## src/rtl/rv_ctrl_fsm.sv

```systemverilog
// rv_ctrl_fsm: multi-cycle RV32I/RV64I control unit.
// Sequences one instruction at a time through DECODE, EXEC, MEM and WB and
// drives register-file, ALU, data-memory and PC-update controls.
// Optional feature macro: CTRL_MUL_EN (enables the OP/MUL encoding).
//
// state   | meaning
// --------+-----------------------------------------------------------
// IDLE    | ready for a new instruction; latches instr on handshake
// DECODE  | classify latched instruction; unsupported -> ILLEGAL
// EXEC    | ALU phase; branches resolve and update PC here
// MEM     | data-memory request held until mem_ack
// WB      | register write-back (rd != 0) and PC + 4 update
// ILLEGAL | one-cycle illegal pulse, no side effects
module rv_ctrl_fsm #(
  parameter int XLEN     = 32,
  parameter int ALU_OP_W = 4
) (
  input  logic                clk,
  input  logic                rst_n,
  input  logic                instr_valid,
  output logic                instr_ready,
  input  logic [31:0]         instr,
  output logic [XLEN-1:0]     imm,
  output logic [ALU_OP_W-1:0] alu_op,
  output logic                alu_src_imm,
  output logic [4:0]          rf_raddr1,
  output logic [4:0]          rf_raddr2,
  output logic [4:0]          rf_waddr,
  output logic                rf_we,
  output logic                rf_wsel_mem,
  output logic                mem_req,
  output logic                mem_we,
  input  logic                mem_ack,
  input  logic                branch_cond,
  output logic                pc_we,
  output logic                pc_sel_branch,
  output logic                illegal
);

  typedef enum logic [2:0] {
    S_IDLE    = 3'd0,
    S_DECODE  = 3'd1,
    S_EXEC    = 3'd2,
    S_MEM     = 3'd3,
    S_WB      = 3'd4,
    S_ILLEGAL = 3'd5
  } state_t;

  localparam logic [6:0] OPC_OP_IMM = 7'b0010011;
  localparam logic [6:0] OPC_OP     = 7'b0110011;
  localparam logic [6:0] OPC_LUI    = 7'b0110111;
  localparam logic [6:0] OPC_LOAD   = 7'b0000011;
  localparam logic [6:0] OPC_STORE  = 7'b0100011;
  localparam logic [6:0] OPC_BRANCH = 7'b1100011;

  localparam logic [2:0] LS_FUNCT3 = (XLEN == 64) ? 3'b011 : 3'b010;

  localparam logic [ALU_OP_W-1:0] ALU_ADD   = ALU_OP_W'(0);
  localparam logic [ALU_OP_W-1:0] ALU_SUB   = ALU_OP_W'(1);
  localparam logic [ALU_OP_W-1:0] ALU_SLL   = ALU_OP_W'(2);
  localparam logic [ALU_OP_W-1:0] ALU_SLT   = ALU_OP_W'(3);
  localparam logic [ALU_OP_W-1:0] ALU_SLTU  = ALU_OP_W'(4);
  localparam logic [ALU_OP_W-1:0] ALU_XOR   = ALU_OP_W'(5);
  localparam logic [ALU_OP_W-1:0] ALU_SRL   = ALU_OP_W'(6);
  localparam logic [ALU_OP_W-1:0] ALU_SRA   = ALU_OP_W'(7);
  localparam logic [ALU_OP_W-1:0] ALU_OR    = ALU_OP_W'(8);
  localparam logic [ALU_OP_W-1:0] ALU_AND   = ALU_OP_W'(9);
  localparam logic [ALU_OP_W-1:0] ALU_PASSB = ALU_OP_W'(10);
`ifdef CTRL_MUL_EN
  localparam logic [ALU_OP_W-1:0] ALU_MUL   = ALU_OP_W'(11);
`endif

  state_t      state, state_nxt;
  logic [31:0] ir;
  logic        store_pc_q;

  logic [6:0]  opcode;
  logic [2:0]  funct3;
  logic [6:0]  funct7;

  logic [XLEN-1:0]     imm_i, imm_s, imm_b, imm_u;
  logic [XLEN-1:0]     dec_imm;
  logic [ALU_OP_W-1:0] dec_alu_op;
  logic                dec_src_imm;
  logic                dec_illegal;
  logic                is_load, is_store, is_branch;
  logic                shamt_hi_zero, shamt_hi_sr_ok;

  assign opcode = ir[6:0];
  assign funct3 = ir[14:12];
  assign funct7 = ir[31:25];

  assign imm_i = {{(XLEN-12){ir[31]}}, ir[31:20]};
  assign imm_s = {{(XLEN-12){ir[31]}}, ir[31:25], ir[11:7]};
  assign imm_b = {{(XLEN-13){ir[31]}}, ir[31], ir[7], ir[30:25], ir[11:8], 1'b0};
  assign imm_u = {{(XLEN-31){ir[31]}}, ir[30:12], 12'b0};

  // Shift-immediate upper bits: RV64 has a 6-bit shamt, so one fewer bit must be zero.
  assign shamt_hi_zero  = (XLEN == 64) ? (ir[31:26] == 6'b0) : (ir[31:25] == 7'b0);
  assign shamt_hi_sr_ok = (XLEN == 64) ? ({ir[31], ir[29:26]} == 5'b0)
                                       : ({ir[31], ir[29:25]} == 6'b0);

  // funct3 -> ALU op shared by OP and OP-IMM; alt selects SUB/SRA.
  function automatic logic [ALU_OP_W-1:0] alu_from_f3(input logic [2:0] f3, input logic alt);
    logic [ALU_OP_W-1:0] op;
    case (f3)
      3'b000:  op = alt ? ALU_SUB : ALU_ADD;
      3'b001:  op = ALU_SLL;
      3'b010:  op = ALU_SLT;
      3'b011:  op = ALU_SLTU;
      3'b100:  op = ALU_XOR;
      3'b101:  op = alt ? ALU_SRA : ALU_SRL;
      3'b110:  op = ALU_OR;
      default: op = ALU_AND;
    endcase
    return op;
  endfunction

  // Latched-instruction decode: class, ALU op, operand select, immediate, legality.
  always_comb begin
    dec_illegal = 1'b1;
    dec_alu_op  = ALU_ADD;
    dec_src_imm = 1'b0;
    dec_imm     = '0;
    is_load     = 1'b0;
    is_store    = 1'b0;
    is_branch   = 1'b0;
    case (opcode)
      OPC_OP_IMM: begin
        dec_src_imm = 1'b1;
        dec_imm     = imm_i;
        dec_alu_op  = alu_from_f3(funct3, (funct3 == 3'b101) && ir[30]);
        if (funct3 == 3'b001)      dec_illegal = !shamt_hi_zero;
        else if (funct3 == 3'b101) dec_illegal = !shamt_hi_sr_ok;
        else                       dec_illegal = 1'b0;
      end
      OPC_OP: begin
        dec_alu_op = alu_from_f3(funct3, ir[30]);
        if (funct7 == 7'b0000000) begin
          dec_illegal = 1'b0;
        end else if (funct7 == 7'b0100000 && (funct3 == 3'b000 || funct3 == 3'b101)) begin
          dec_illegal = 1'b0;
        end
`ifdef CTRL_MUL_EN
        else if (funct7 == 7'b0000001 && funct3 == 3'b000) begin
          dec_illegal = 1'b0;
          dec_alu_op  = ALU_MUL;
        end
`endif
      end
      OPC_LUI: begin
        dec_illegal = 1'b0;
        dec_src_imm = 1'b1;
        dec_imm     = imm_u;
        dec_alu_op  = ALU_PASSB;
      end
      OPC_LOAD: begin
        dec_illegal = (funct3 != LS_FUNCT3);
        dec_src_imm = 1'b1;
        dec_imm     = imm_i;
        is_load     = 1'b1;
      end
      OPC_STORE: begin
        dec_illegal = (funct3 != LS_FUNCT3);
        dec_src_imm = 1'b1;
        dec_imm     = imm_s;
        is_store    = 1'b1;
      end
      OPC_BRANCH: begin
        dec_illegal = (funct3[2:1] != 2'b00);
        dec_imm     = imm_b;
        dec_alu_op  = ALU_SUB;
        is_branch   = 1'b1;
      end
      default: ;
    endcase
  end

  // State register.
  always_ff @(posedge clk or negedge rst_n) begin
    if (!rst_n) state <= S_IDLE;
    else        state <= state_nxt;
  end

  // Instruction latch (only on handshake) and deferred store PC strobe,
  // which keeps pc_we free of any combinational path from mem_ack.
  always_ff @(posedge clk or negedge rst_n) begin
    if (!rst_n) begin
      ir         <= '0;
      store_pc_q <= 1'b0;
    end else begin
      if (state == S_IDLE && instr_valid) ir <= instr;
      store_pc_q <= (state == S_MEM) && mem_ack && is_store;
    end
  end

  // Next-state logic.
  always_comb begin
    state_nxt = state;
    case (state)
      S_IDLE:    if (instr_valid) state_nxt = S_DECODE;
      S_DECODE:  state_nxt = dec_illegal ? S_ILLEGAL : S_EXEC;
      S_EXEC: begin
        if (is_branch)                state_nxt = S_IDLE;
        else if (is_load || is_store) state_nxt = S_MEM;
        else                          state_nxt = S_WB;
      end
      S_MEM:     if (mem_ack) state_nxt = is_load ? S_WB : S_IDLE;
      S_WB:      state_nxt = S_IDLE;
      S_ILLEGAL: state_nxt = S_IDLE;
      default:   state_nxt = S_IDLE;
    endcase
  end

  // Output logic from state and latched instruction.
  always_comb begin
    imm           = dec_imm;
    alu_op        = dec_alu_op;
    alu_src_imm   = dec_src_imm;
    rf_raddr1     = ir[19:15];
    rf_raddr2     = ir[24:20];
    rf_waddr      = ir[11:7];
    instr_ready   = (state == S_IDLE);
    rf_we         = 1'b0;
    rf_wsel_mem   = 1'b0;
    mem_req       = 1'b0;
    mem_we        = 1'b0;
    pc_we         = store_pc_q;
    pc_sel_branch = 1'b0;
    illegal       = 1'b0;
    case (state)
      S_EXEC: begin
        if (is_branch) begin
          pc_we         = 1'b1;
          pc_sel_branch = branch_cond ^ funct3[0];
        end
      end
      S_MEM: begin
        mem_req = 1'b1;
        mem_we  = is_store;
      end
      S_WB: begin
        rf_we       = (ir[11:7] != 5'd0);
        rf_wsel_mem = is_load;
        pc_we       = 1'b1;
      end
      S_ILLEGAL: illegal = 1'b1;
      default: ;
    endcase
  end

endmodule

```

## config.mk

```make
export PLATFORM = ihp-sg13g2
export DESIGN_NAME = rv_ctrl_fsm
export DESIGN_NICKNAME = d
export VERILOG_FILES = /design/src/rtl/rv_ctrl_fsm.sv
export SDC_FILE = /design/constraint.sdc
export NUM_CORES = 1
export LEC_CHECK = 0
export ABC_AREA = 1
export ABC_CLOCK_PERIOD_IN_PS = 1650
export BUFFER_PORTS_ARGS = -buffer_cell sg13g2_buf_1
export CORE_MARGIN = 20
export CORE_UTILIZATION = 50
export DETAILED_ROUTE_END_ITERATION = 16
export PLACE_DENSITY = 0.82
export SYNTH_ARGS = -nofsm -noshare
export SYNTH_HDL_FRONTEND = slang
export SYNTH_SLANG_ARGS = --single-unit
```

## constraint.sdc

```tcl
create_clock -name clk -period 1.65 [get_ports clk]
set_clock_uncertainty 0.05 [all_clocks]
set_input_delay 0.495 -clock clk [delete_from_list [all_inputs] [get_ports clk]]
set_output_delay 0.495 -clock clk [all_outputs]
set_load 0.02 [all_outputs]
```

Yosys cells after proc, flatten, opt, wreduce, memory -nomap -nowiden
Cells that the tools add are included.
Widths: inputs -> output; s select.
{"block": "classes", "n_eq_ne": 21, "n_mux": 33, "n_bitwise": 1, "n_reduce_logical": 19}
{"op": "$pmux 32 s4", "count": 1}
{"op": "$pmux 4 s7", "count": 2}
{"op": "$eq 7x6->1 const B", "count": 4}
{"op": "$mux 1", "count": 20}
{"op": "$mux 3", "count": 6}
{"op": "$pmux 4 s4", "count": 1}
{"op": "$eq 3x3->1 const B", "count": 5}
{"op": "$eq 3x2->1 const B", "count": 4}
{"op": "$pmux 3 s4", "count": 1}
{"op": "$eq 7x2->1 const B", "count": 1}
{"op": "$eq 7x5->1 const B", "count": 1}
{"op": "$eq 7x7->1 const B", "count": 1}
{"op": "$logic_not 7->1", "count": 1}
{"op": "$eq 3x1->1 const B", "count": 2}
{"op": "$logic_not 3->1", "count": 2}
{"op": "$logic_not 6->1", "count": 1}
{"op": "$logic_and 1x1->1", "count": 5}
{"op": "$pmux 1 s5", "count": 1}
{"op": "$reduce_bool 5->1", "count": 1}
{"op": "$ne 2x2->1 const B", "count": 2}
{"op": "$reduce_or 2->1", "count": 2}
{"op": "$reduce_or 4->1", "count": 1}
{"op": "$ne 3x2->1 const B", "count": 1}
{"op": "$logic_not 1->1", "count": 2}
{"op": "5 further kinds", "count": 6}
{"block": "word_totals", "register_bits": 36, "input_bits": 37, "wordCells": 77}

Logic depth before layout (Yosys ltp)
Gate-level depths: netlist of the first run.
{"block": "depth", "depth_word": 8, "ltp_mapped": 11}

Worst setup path before layout of the first run
No wires, ideal clock.
{"block": "synth_path", "kind": "reg2out", "start": "register ir[5]", "end": "output imm[17]", "t_arrival_ns": 0.957, "t_required_ns": 1.105, "setup_slack_ns": 0.148, "stages_incl_launch_ff": 8, "path_buffers": 2, "path_cell_list": "dfrbpq_1 nor2b_1 nand3_1 inv_2 o21ai_1 buf_4 buf_4 o21ai_1"}
{"block": "synth_via", "elab_chain_cells": 3, "elab_cells_between_ends": 7, "cone_classes": "5 x eq/ne; 1 x mux; 1 x reduce/logical"}
{"element": "from (decl)", "line": "74", "source": "logic [31:0] ir;"}
{"element": "from (signal assigned)", "line": "192", "source": "if (state == S_IDLE && instr_valid) ir <= instr;"}
{"element": "$eq 7x5->1 or $eq 7x2->1 (tied branches)", "line": "128", "source": "case (opcode)"}
{"element": "$reduce_or 2->1 (no line)"}
{"element": "$pmux 32 s4 *", "line": "128"}
{"element": "to (decl)", "line": "23", "source": "output logic [XLEN-1:0] imm,"}
Every way passes the cells marked *; elsewhere a longest branch is shown, timed or not.

Final worst setup path of the first run
{"block": "layout_path", "start": "register ir[3]", "end": "output imm[29]"}
Same word-level chain as after synthesis.

==> results of run 1 <==
worst reg2reg max path, delay by kind of cell, from the launching register on:
family          cells  stage delay, ns
compound gates      1            0.06
simple gates        7            0.59
buf+inv             3            0.24
flops               1            0.19
sequential cells by signal, summed over array words and instances, names as in the netlist:
register    flops
store_pc_q      1
state           3
ir             32
area by class of cell:
cell class                      count  area [sq um]
Fill cell                         379          2180
Sequential cell                    36          1770
Multi-Input combinational cell    178          1660
Timing Repair Buffer              137          1200
Inverter                           37           216
Clock buffer                        9           131
Clock inverter                      4          21.8
power breakdown:
part / switching (mW) / internal [mW]
clock: 0.199 / 0.207
combinational: 0.708 / 0.408
sequential: 0.176 / 1.69
per-stage QoR:
stage               setup slack [ns]  area (sq um)  instances  hold slack [ns]  power, mW
finish                        -0.127          5000        401            0.256       3.39
global route                  -0.226          5000        401            0.288       3.59
CTS                           -0.113          4880        397            0.259       3.36
detailed placement            0.0688          4510        376            0.249       2.90
global placement               0.112          4510        376            0.234       2.88
floorplan                      0.148          3780        277            0.224       2.60
repair_timing:
action,CTS,global route
resized for setup,65,17
endpoints found under the setup margin,41,41
pin swaps,5,8
setup buffers,8,5
cells by family after synthesis:
logic type / synth area share (%)
AO/OA/AOI/OAI: 15.8
XOR/XNOR: 0.384
buffers and inverters: 11.2
flip-flops: 46.7
multiplexers: 3.36
AND/OR/NAND/NOR: 22.6
worst max-delay path by stage:
| stage | startpoint | end | slack (ns) | cells after the start |
|---|---|---|---|---|
| 6_report | ir[3]$_DFFE_PN0P_ | imm[29] | -0.13 | 8 |
| 3_5_place_dp | ir[3]$_DFFE_PN0P_ | imm[22] | 0.07 | 8 |
| 3_3_place_gp | ir[3]$_DFFE_PN0P_ | imm[13] | 0.11 | 8 |
| 4_1_cts | ir[3]$_DFFE_PN0P_ | imm[22] | -0.11 | 8 |
| 2_1_floorplan | ir[5]$_DFFE_PN0P_ | imm[17] | 0.15 | 7 |
| 5_1_grt | ir[3]$_DFFE_PN0P_ | imm[29] | -0.23 | 8 |
cells in the final DEF (no fill, tap or decap), types with 5 or more instances in the layout:
| cell type | synthesis | routed |
|---|---|---|
| a21oi_1 | 29 | 28 |
| buf_1 | 19 | 82 |
| o21ai_1 | 31 | 31 |
| mux2_1 | 7 | 7 |
| nand3_1 | 10 | 10 |
| nor2_1 | 47 | 36 |
| inv_2 | 2 | 5 |
| inv_1 | 34 | 35 |
| nor3_1 | 9 | 7 |
| buf_8 | 0 | 6 |
| nand2_1 | 24 | 21 |
| nor2_2 | 3 | 14 |
| buf_2 | 5 | 46 |
| buf_4 | 2 | 12 |
| dfrbpq_1 | 36 | 32 |
| nand2_2 | 2 | 5 |
routing by layer:
layer,vias up,track usage [%]
Metal5,-,0
Metal2,973,20.3
Metal4,0,0.445
Metal1,1156,-
Metal3,60,12.7
==> results.toml, run 1 <==
[timing]
timing.final.ws_setup_ns = -0.127
drv_fanout = 0
setup_viol = 40
finalCriticalPeriod_ns = 1.78
fin_crit_sh_pct = 108
finalHoldViolations = 0
fin_tns_setup_ns = -3.40
rsz0062_at_grt = "true"
worst_slew_pin_slew_ns = 0.250
slew_viol_final = 0
max_freq_ghz = 0.563
relSlewSlack_pct = 90.0

[worst_setup_path]
cp.arrival_ns = 1.23
cp_top_family = "simple AND/OR/NAND/NOR gates"
slowest_delay_ns = 0.19
setup.worst_path.end_class = "primary output"
worstSetupStartpointType = "register"
rr_startpoint = "ir[3]$_DFFE_PN0P_"
slowest_stage = "dfrbpq_2"
cp_num_buf_inv = 3
crit_path_max_fanout = 4
worstPathCellList = "inv_4, nor2b_2, nand3_1, nor2_2, o21ai_1, buf_2, o21ai_1, buf_2"
worstPathRequired_ns = 1.10
rr_worst_depth = 11
crit_type = "reg2out"
rrSetupSlack_ns = 0.39
worstReg2RegEnd = "state[2]$_DFFE_PN0P_"

[route]
wl_metal4_um = 341
route.metal3.wl_mm = 4.19
wl_metal2_mm = 5.01
firstDrtPassIters = 4
drc = 0
routed_via_density = 5.46
drt_iter0_drc = 77
ant_nets = 0
wl_mm = 9.54
routed.top_layer = "Metal4"
via_count = 2189
wl_per_cell_um = 23.8

[global_route]
antenna_found_initial = 0
grt_overflow = 0
grt_pass1_vias = 2182
grt_usage_pct = 8.09
grt_max_degree = 9
grt_pass1_wl_mm = 14.2

[status]
violations = "negative setup slack"
status = "complete, but fails checks"

[power]
p_per_area_nw_per_um2 = 678
peakVddDrop_mv = 6.52
leakagePower_nw = 168

[synthesis]
netlist.area_leader.share_pct = 46.7
synthesis.nets = 314
synth_most_common_cell = "nor2_1"
yosysUniqueCellTypes = 27
synthTopCellsByCount = "nor2_1, dfrbpq_1, inv_1, o21ai_1, a21oi_1"
syn_area_per_cell_sq_um = 13.6
netlist_area_sq_um = 3780
synthTopCellsByArea = "dfrbpq_1, nor2_1, o21ai_1, a21oi_1, inv_1"
postSynthCellCount = 277
yosys.area.top_type = "dfrbpq_1"
synth_flop_cell = "dfrbpq_1"
ys_seq_elements = 36
yosys_warnings = 1
synth_seq_area_share_pct = 46.7

[clocking]
clockBufferDepth = 2
cts_hold_buf = 0
cts_tree = "built"
clk_latency_ns = 0.22
cts_sinks = 36
numCtsBuffers = 9
cts_max_level = 3
cts-root-buf = "buf_4"
path_clk_slew_ns = 0.04

[place]
place_congestion = 0.580
portBuffers = 96
dp_hpwl_mm = 7.44

[floorplanning]
die_area_sq_um = 16100
initial_core_util_pct = 52.6
rows = 22
fp.dieW_um = 127
die_y_um = 127
io_pins = 97
core_sq_um = 7190
tap_cells = 0

[cells_and_area]
final_core_util_pct = 69.6
antenna_cells = 0
area_growth_pct = 32.3
nNetsFinal = 436
layout-drive-gt1-share_pct = 24.7

[job]
drv_cap = 0

[worst_hold_path]
holdPathEnd = "ir[19]$_DFFE_PN0P_"
hold_path_depth = 2
hold_start = "ir[19]$_DFFE_PN0P_"
hold_path.class = "reg2reg"
Note: power is estimated with default switching activity, not from simulation.
==> inputs of run 2 (changes only) <==
--- a/config.mk
+++ b/config.mk
@@ -11,6 +11,7 @@
 export CORE_MARGIN = 20
 export CORE_UTILIZATION = 50
 export DETAILED_ROUTE_END_ITERATION = 16
+export MAX_ROUTING_LAYER = Metal4
 export PLACE_DENSITY = 0.82
 export SYNTH_ARGS = -nofsm -noshare
 export SYNTH_HDL_FRONTEND = slang
==> run 2 against run 1 <==
Non-clock buffer count unchanged. Largest power group unchanged. Sequential power about the same. Highest routed layer unchanged. The flow still finishes with violations (negative setup slack). Final area did not move.
==> results.toml, run 2 (synthesis results as in run 1) <==
[timing]
finalCriticalPeriod_ns = 1.77
slew_viol_final = 0
fin_tns_setup_ns = -3.34
finalHoldViolations = 0
relSlewSlack_pct = 90.3
worst_slew_pin_slew_ns = 0.243
setup_viol = 40
max_freq_ghz = 0.565
rsz0062_at_grt = "true"
timing.final.ws_setup_ns = -0.120
fin_crit_sh_pct = 107
drv_fanout = 0

[worst_setup_path]
worstSetupStartpointType = "register"
rr_worst_depth = 11
crit_path_max_fanout = 4
crit_type = "reg2out"
worstSetupStartpoint = "ir[3]$_DFFE_PN0P_"
rr_startpoint = "ir[3]$_DFFE_PN0P_"
slowest_delay_ns = 0.19
worstReg2RegEnd = "state[2]$_DFFE_PN0P_"
cp.arrival_ns = 1.22
slowest_stage = "dfrbpq_2"
crit_path_end = "imm[29]"
worstPathCellList = "inv_4, nor2b_2, nand3_1, nor2_2, o21ai_1, buf_2, o21ai_1, buf_2"
setup.worst_path.end_class = "primary output"
worstPathRequired_ns = 1.10
rrSetupSlack_ns = 0.39

[floorplanning]
tap_cells = 0
fp.dieW_um = 127
core_sq_um = 7190
die_y_um = 127
die_area_sq_um = 16100
io_pins = 97
rows = 22
initial_core_util_pct = 52.6

[power]
p_per_area_nw_per_um2 = 678
peakVddDrop_mv = 6.51
leakagePower_nw = 168

[route]
drc = 0
wl_per_cell_um = 23.8
drt_iter0_drc = 84
ant_nets = 0
via_count = 2178
routed_via_density = 5.43
wl_mm = 9.54
firstDrtPassIters = 4

[cells_and_area]
final_common_cell = "buf_1"
final_cell_mix = "buf_1, buf_2, nor2_1"
largest_reg_flops = 32
antenna_cells = 0
top_register = "ir"
top_regs = "ir x32, state x3, store_pc_q x1"
area_growth_pct = 32.3
final_core_util_pct = 69.6
layout-drive-gt1-share_pct = 24.7
nNetsFinal = 436

[status]
violations = "negative setup slack"
status = "complete, but fails checks"

[clocking]
cts-root-buf = "buf_4"
cts_tree = "built"
cts_max_level = 3
path_clk_slew_ns = 0.04
cts_sinks = 36
clk_latency_ns = 0.22
cts_hold_buf = 0
numCtsBuffers = 9
clockBufferDepth = 2

[global_route]
grt_overflow = 0
grt_pass1_wl_mm = 14.2
antenna_found_initial = 0
grt_pass1_vias = 2192
grt_max_degree = 9
grt_usage_pct = 11.3

[place]
portBuffers = 96
place_ws_ns = 0.0688
place_congestion = 0.725
dp_hpwl_mm = 7.44

[worst_hold_path]
hold_path_depth = 2
hold_path.class = "reg2reg"

[job]
drv_cap = 0
run 2: cell counts in the layout (fill, tap and decap cells not counted):
Identical to the previous run, type by type.
run 2: worst min-delay path by stage:
stage / to / startpoint
after floorplan: ir[3]$_DFFE_PN0P_ / ir[3]$_DFFE_PN0P_
after detailed placement: ir[16]$_DFFE_PN0P_ / ir[16]$_DFFE_PN0P_
final: ir[19]$_DFFE_PN0P_ / ir[19]$_DFFE_PN0P_
after global routing: ir[19]$_DFFE_PN0P_ / ir[19]$_DFFE_PN0P_
after global placement: ir[3]$_DFFE_PN0P_ / ir[3]$_DFFE_PN0P_
after CTS: ir[18]$_DFFE_PN0P_ / ir[18]$_DFFE_PN0P_
run 2: report_power, final:
part | internal, mW | switching [mW]
clock | 0.207 | 0.203
combinational | 0.408 | 0.706
sequential | 1.69 | 0.176
run 2: area by class of cell:
type / count / area, sq um
Inverter: 37 / 216
Multi-Input combinational cell: 178 / 1660
Sequential cell: 36 / 1770
Clock inverter: 4 / 21.8
Timing Repair Buffer: 137 / 1200
Clock buffer: 9 / 131
Fill cell: 379 / 2180
run 2: worst max-delay path: cells and delay by family (launching register included):
kind | cells | cell delay [ns]
and+or+nand+nor | 3 | 0.34
buffers and inverters | 3 | 0.29
DFF | 1 | 0.19
AOI/OAI and AO/OA | 2 | 0.18
run 2: layer usage:
layer	wire length, um	GRT usage [%]
Metal5	0	-
Metal4	430	0.564
Metal3	4140	12.4
Metal2	4970	20.7
run 2: timing repair:
| item | in CTS | in global routing |
|---|---|---|
| endpoints found under the setup margin | 41 | 41 |
| pin swaps | 5 | 7 |
| gates resized for setup | 65 | 17 |
| setup buffers | 8 | 5 |
| hold endpoints to repair | 0 | 0 |
run 2: metrics by stage:
| stage | total power, mW | std cells | hold WS (ns) | cell area [sq um] |
|---|---|---|---|---|
| global route | 3.60 | 401 | 0.288 | 5000 |
| finish | 3.39 | 401 | 0.257 | 5000 |
| floorplan | 2.60 | 277 | 0.224 | 3780 |
| detailed placement | 2.90 | 376 | 0.249 | 4510 |
| global placement | 2.88 | 376 | 0.234 | 4510 |
| CTS | 3.36 | 397 | 0.259 | 4880 |
==> inputs of run 3 (changes only) <==
--- a/config.mk
+++ b/config.mk
@@ -7,12 +7,12 @@
 export LEC_CHECK = 0
 export ABC_AREA = 1
 export ABC_CLOCK_PERIOD_IN_PS = 1650
-export BUFFER_PORTS_ARGS = -buffer_cell sg13g2_buf_1
-export CORE_MARGIN = 20
+export BUFFER_PORTS_ARGS = -buffer_cell sg13g2_buf_4
 export CORE_UTILIZATION = 50
 export DETAILED_ROUTE_END_ITERATION = 16
 export MAX_ROUTING_LAYER = Metal4
 export PLACE_DENSITY = 0.82
+export SLEW_MARGIN = 15
 export SYNTH_ARGS = -nofsm -noshare
 export SYNTH_HDL_FRONTEND = slang
 export SYNTH_SLANG_ARGS = --single-unit
==> run 3 against run 2 <==
The run still ends with negative setup slack unresolved. Via count down 0.41%. Die area fell by 7.7%. Clock-buffer cell count unchanged. Final area rose by 13%. Sequential share of layout area fell by 4.1 points. Maximum frequency fell by 3.4%. Global-route usage rose by 1.2 points. Power up 5.4%. Non-clock buffer count rose by 4. Routed wire length is 0.37% higher. Register-to-register slack worse by 0.06 ns. Cell count increased by 1.0%.
==> results.toml, run 3 (synthesis results as in run 1) <==
[status]
status = "complete, but fails checks"
violations = "negative setup slack"

[route]
routed.top_layer = "Metal4"
wl_per_cell_um = 23.6
drc = 0
route.metal3.wl_mm = 4.02
wl_metal4_um = 315
wl_mm = 9.58
ant_nets = 0
routed_via_density = 5.36
firstDrtPassIters = 4
via_count = 2169
wl_metal2_mm = 5.25
drt_iter0_drc = 130

[power]
p_sw_mw = 1.10
p_int_mw = 2.47
combPwrFrac_pct = 36.8
seqPwrFrac_pct = 52.0
p_per_area_nw_per_um2 = 634
p_sw_share_pct = 30.8
total_power_mw = 3.57
p_clk_share_pct = 11.2
leakagePower_nw = 151
peakVddDrop_mv = 5.45

[worst_setup_path]
crit_type = "reg2out"
worstPathRequired_ns = 1.10
crit_top_cell = "o21ai_1"
rr_worst_depth = 13
cp_num_buf_inv = 4
worstSetupStartpointType = "register"
worstPathCellList = "inv_4, nor2b_2, nand3_1, inv_2, o21ai_1, buf_2, o21ai_1, buf_4"
cp_top_family = "buffers and inverters"
rrSetupSlack_ns = 0.33
crit_path_max_fanout = 8
worstReg2RegEnd = "state[0]$_DFFE_PN0P_"
rr_startpoint = "ir[3]$_DFFE_PN0P_"
cp.arrival_ns = 1.29
setup.worst_path.end_class = "primary output"
slowest_delay_ns = 0.19
slowest_stage = "dfrbpq_2"

[clocking]
clockBufferDepth = 2
numCtsBuffers = 9
path_clk_slew_ns = 0.04
cts_tree = "built"
clk_latency_ns = 0.22
cts_sinks = 36
cts-root-buf = "buf_4"
cts_max_level = 3

[timing]
finalHoldViolations = 0
relSlewSlack_pct = 89.0
finalCriticalPeriod_ns = 1.83
rsz0062_at_grt = "true"
setup_viol = 41
slew_viol_final = 0
fin_crit_sh_pct = 111
worst_slew_pin_slew_ns = 0.276
timing.final.ws_setup_ns = -0.183
max_freq_ghz = 0.546
drv_fanout = 0

[floorplanning]
rows = 22
tap_cells = 0
die_y_um = 122
core_sq_um = 7190
io_pins = 97
initial_core_util_pct = 52.6
die_area_sq_um = 14900
fp.dieW_um = 122

[global_route]
grt_max_degree = 9
grt_usage_pct = 12.6
grt_pass1_wl_mm = 14.5
antenna_found_initial = 0
grt_pass1_vias = 2177
grt_overflow = 0

[cells_and_area]
final_common_cell = "buf_4"
antenna_cells = 0
nNetsFinal = 440
top_regs = "ir x32, state x3, store_pc_q x1"
area_growth_pct = 49.2
top_register = "ir"
final_area_sq_um = 5640
layout-drive-gt1-share_pct = 36.0
largest_reg_flops = 32
final_cell_mix = "buf_4, nor2_1, inv_1, buf_1, dfrbpq_1"
fillers = 319

[worst_hold_path]
hold_path.class = "reg2reg"
hold_start = "ir[18]$_DFFE_PN0P_"
holdPathEnd = "ir[18]$_DFFE_PN0P_"
hold_path_depth = 2

[place]
dp_hpwl_mm = 7.55
place_ws_ns = 0.0364
place_congestion = 0.716
placed_area_sq_um = 5170
portBuffers = 96

[job]
drv_cap = 0
-- run 3: metal layers --
| layer | GRT usage (%) | vias to the layer above |
|---|---|---|
| Metal1 | - | 1165 |
| Metal2 | 24.0 | 950 |
| Metal3 | 13.3 | 54 |
| Metal4 | 0.161 | 0 |
| Metal5 | - | - |
-- run 3: what timing repair did --
| action | in CTS | in global routing |
|---|---|---|
| pin swaps | 6 | 9 |
| hold buffers | 0 | 0 |
| resized for setup | 20 | 23 |
| setup buffers | 11 | 7 |
| endpoints found under the setup margin | 39 | 41 |
-- run 3: how the worst max path moves through the flow --
| stage | from | end | slack (ns) | cells after the start |
|---|---|---|---|---|
| finish | ir[3]$_DFFE_PN0P_ | imm[27] | -0.18 | 8 |
| global route | ir[3]$_DFFE_PN0P_ | imm[21] | -0.26 | 8 |
| CTS | ir[3]$_DFFE_PN0P_ | imm[25] | -0.13 | 8 |
| detailed placement | ir[1]$_DFFE_PN0P_ | imm[25] | 0.04 | 8 |
| global placement | ir[3]$_DFFE_PN0P_ | imm[27] | 0.11 | 8 |
| floorplan | ir[5]$_DFFE_PN0P_ | imm[17] | 0.15 | 7 |
-- run 3: worst register-to-register path, stage delays in order, from the launching register on --
cell,delay (ns)
dfrbpq_2,0.19
inv_4,0.02
nor2b_2,0.14
nand3_1,0.13
buf_2,0.14
buf_2,0.09
buf_1,0.07
nor2b_1,0.06
nand2_1,0.06
nand2_1,0.04
nor2b_1,0.06
nand2_2,0.04
nand2_2,0.06
a21oi_2,0.06
-- run 3: cell type report --
| class | count | area [sq um] | area share, % |
|---|---|---|---|
| inverter | 37 | 227 | 4.02 |
| multi-input combinational | 178 | 1650 | 29.3 |
| clock buffer | 9 | 131 | 2.32 |
| timing repair buffer | 141 | 1840 | 32.6 |
| clock inverter | 4 | 21.8 | 0.386 |
| sequential | 36 | 1770 | 31.3 |
-- run 3: through the flow --
stage | TNS, ns | util, % | hold WS [ns] | instances
2_1_floorplan | 0 | - | 0.224 | 277
3_3_place_gp | 0 | 71.9 | 0.238 | 375
3_5_place_dp | 0 | 71.9 | 0.246 | 375
4_1_cts | -3.54 | 76.2 | 0.265 | 399
5_1_grt | -9.22 | 78.5 | 0.286 | 405
6_report | -5.37 | 78.5 | 0.264 | 405
-- run 3: power groups by stage --
stage	clock network, mW	logic, mW	registers [mW]
CTS	0.414	1.29	1.86
floorplan	0	0.786	1.81
detailed placement	0	1.25	1.87
global route	0.452	1.45	1.89
global placement	0	1.24	1.86
finish	0.402	1.31	1.86
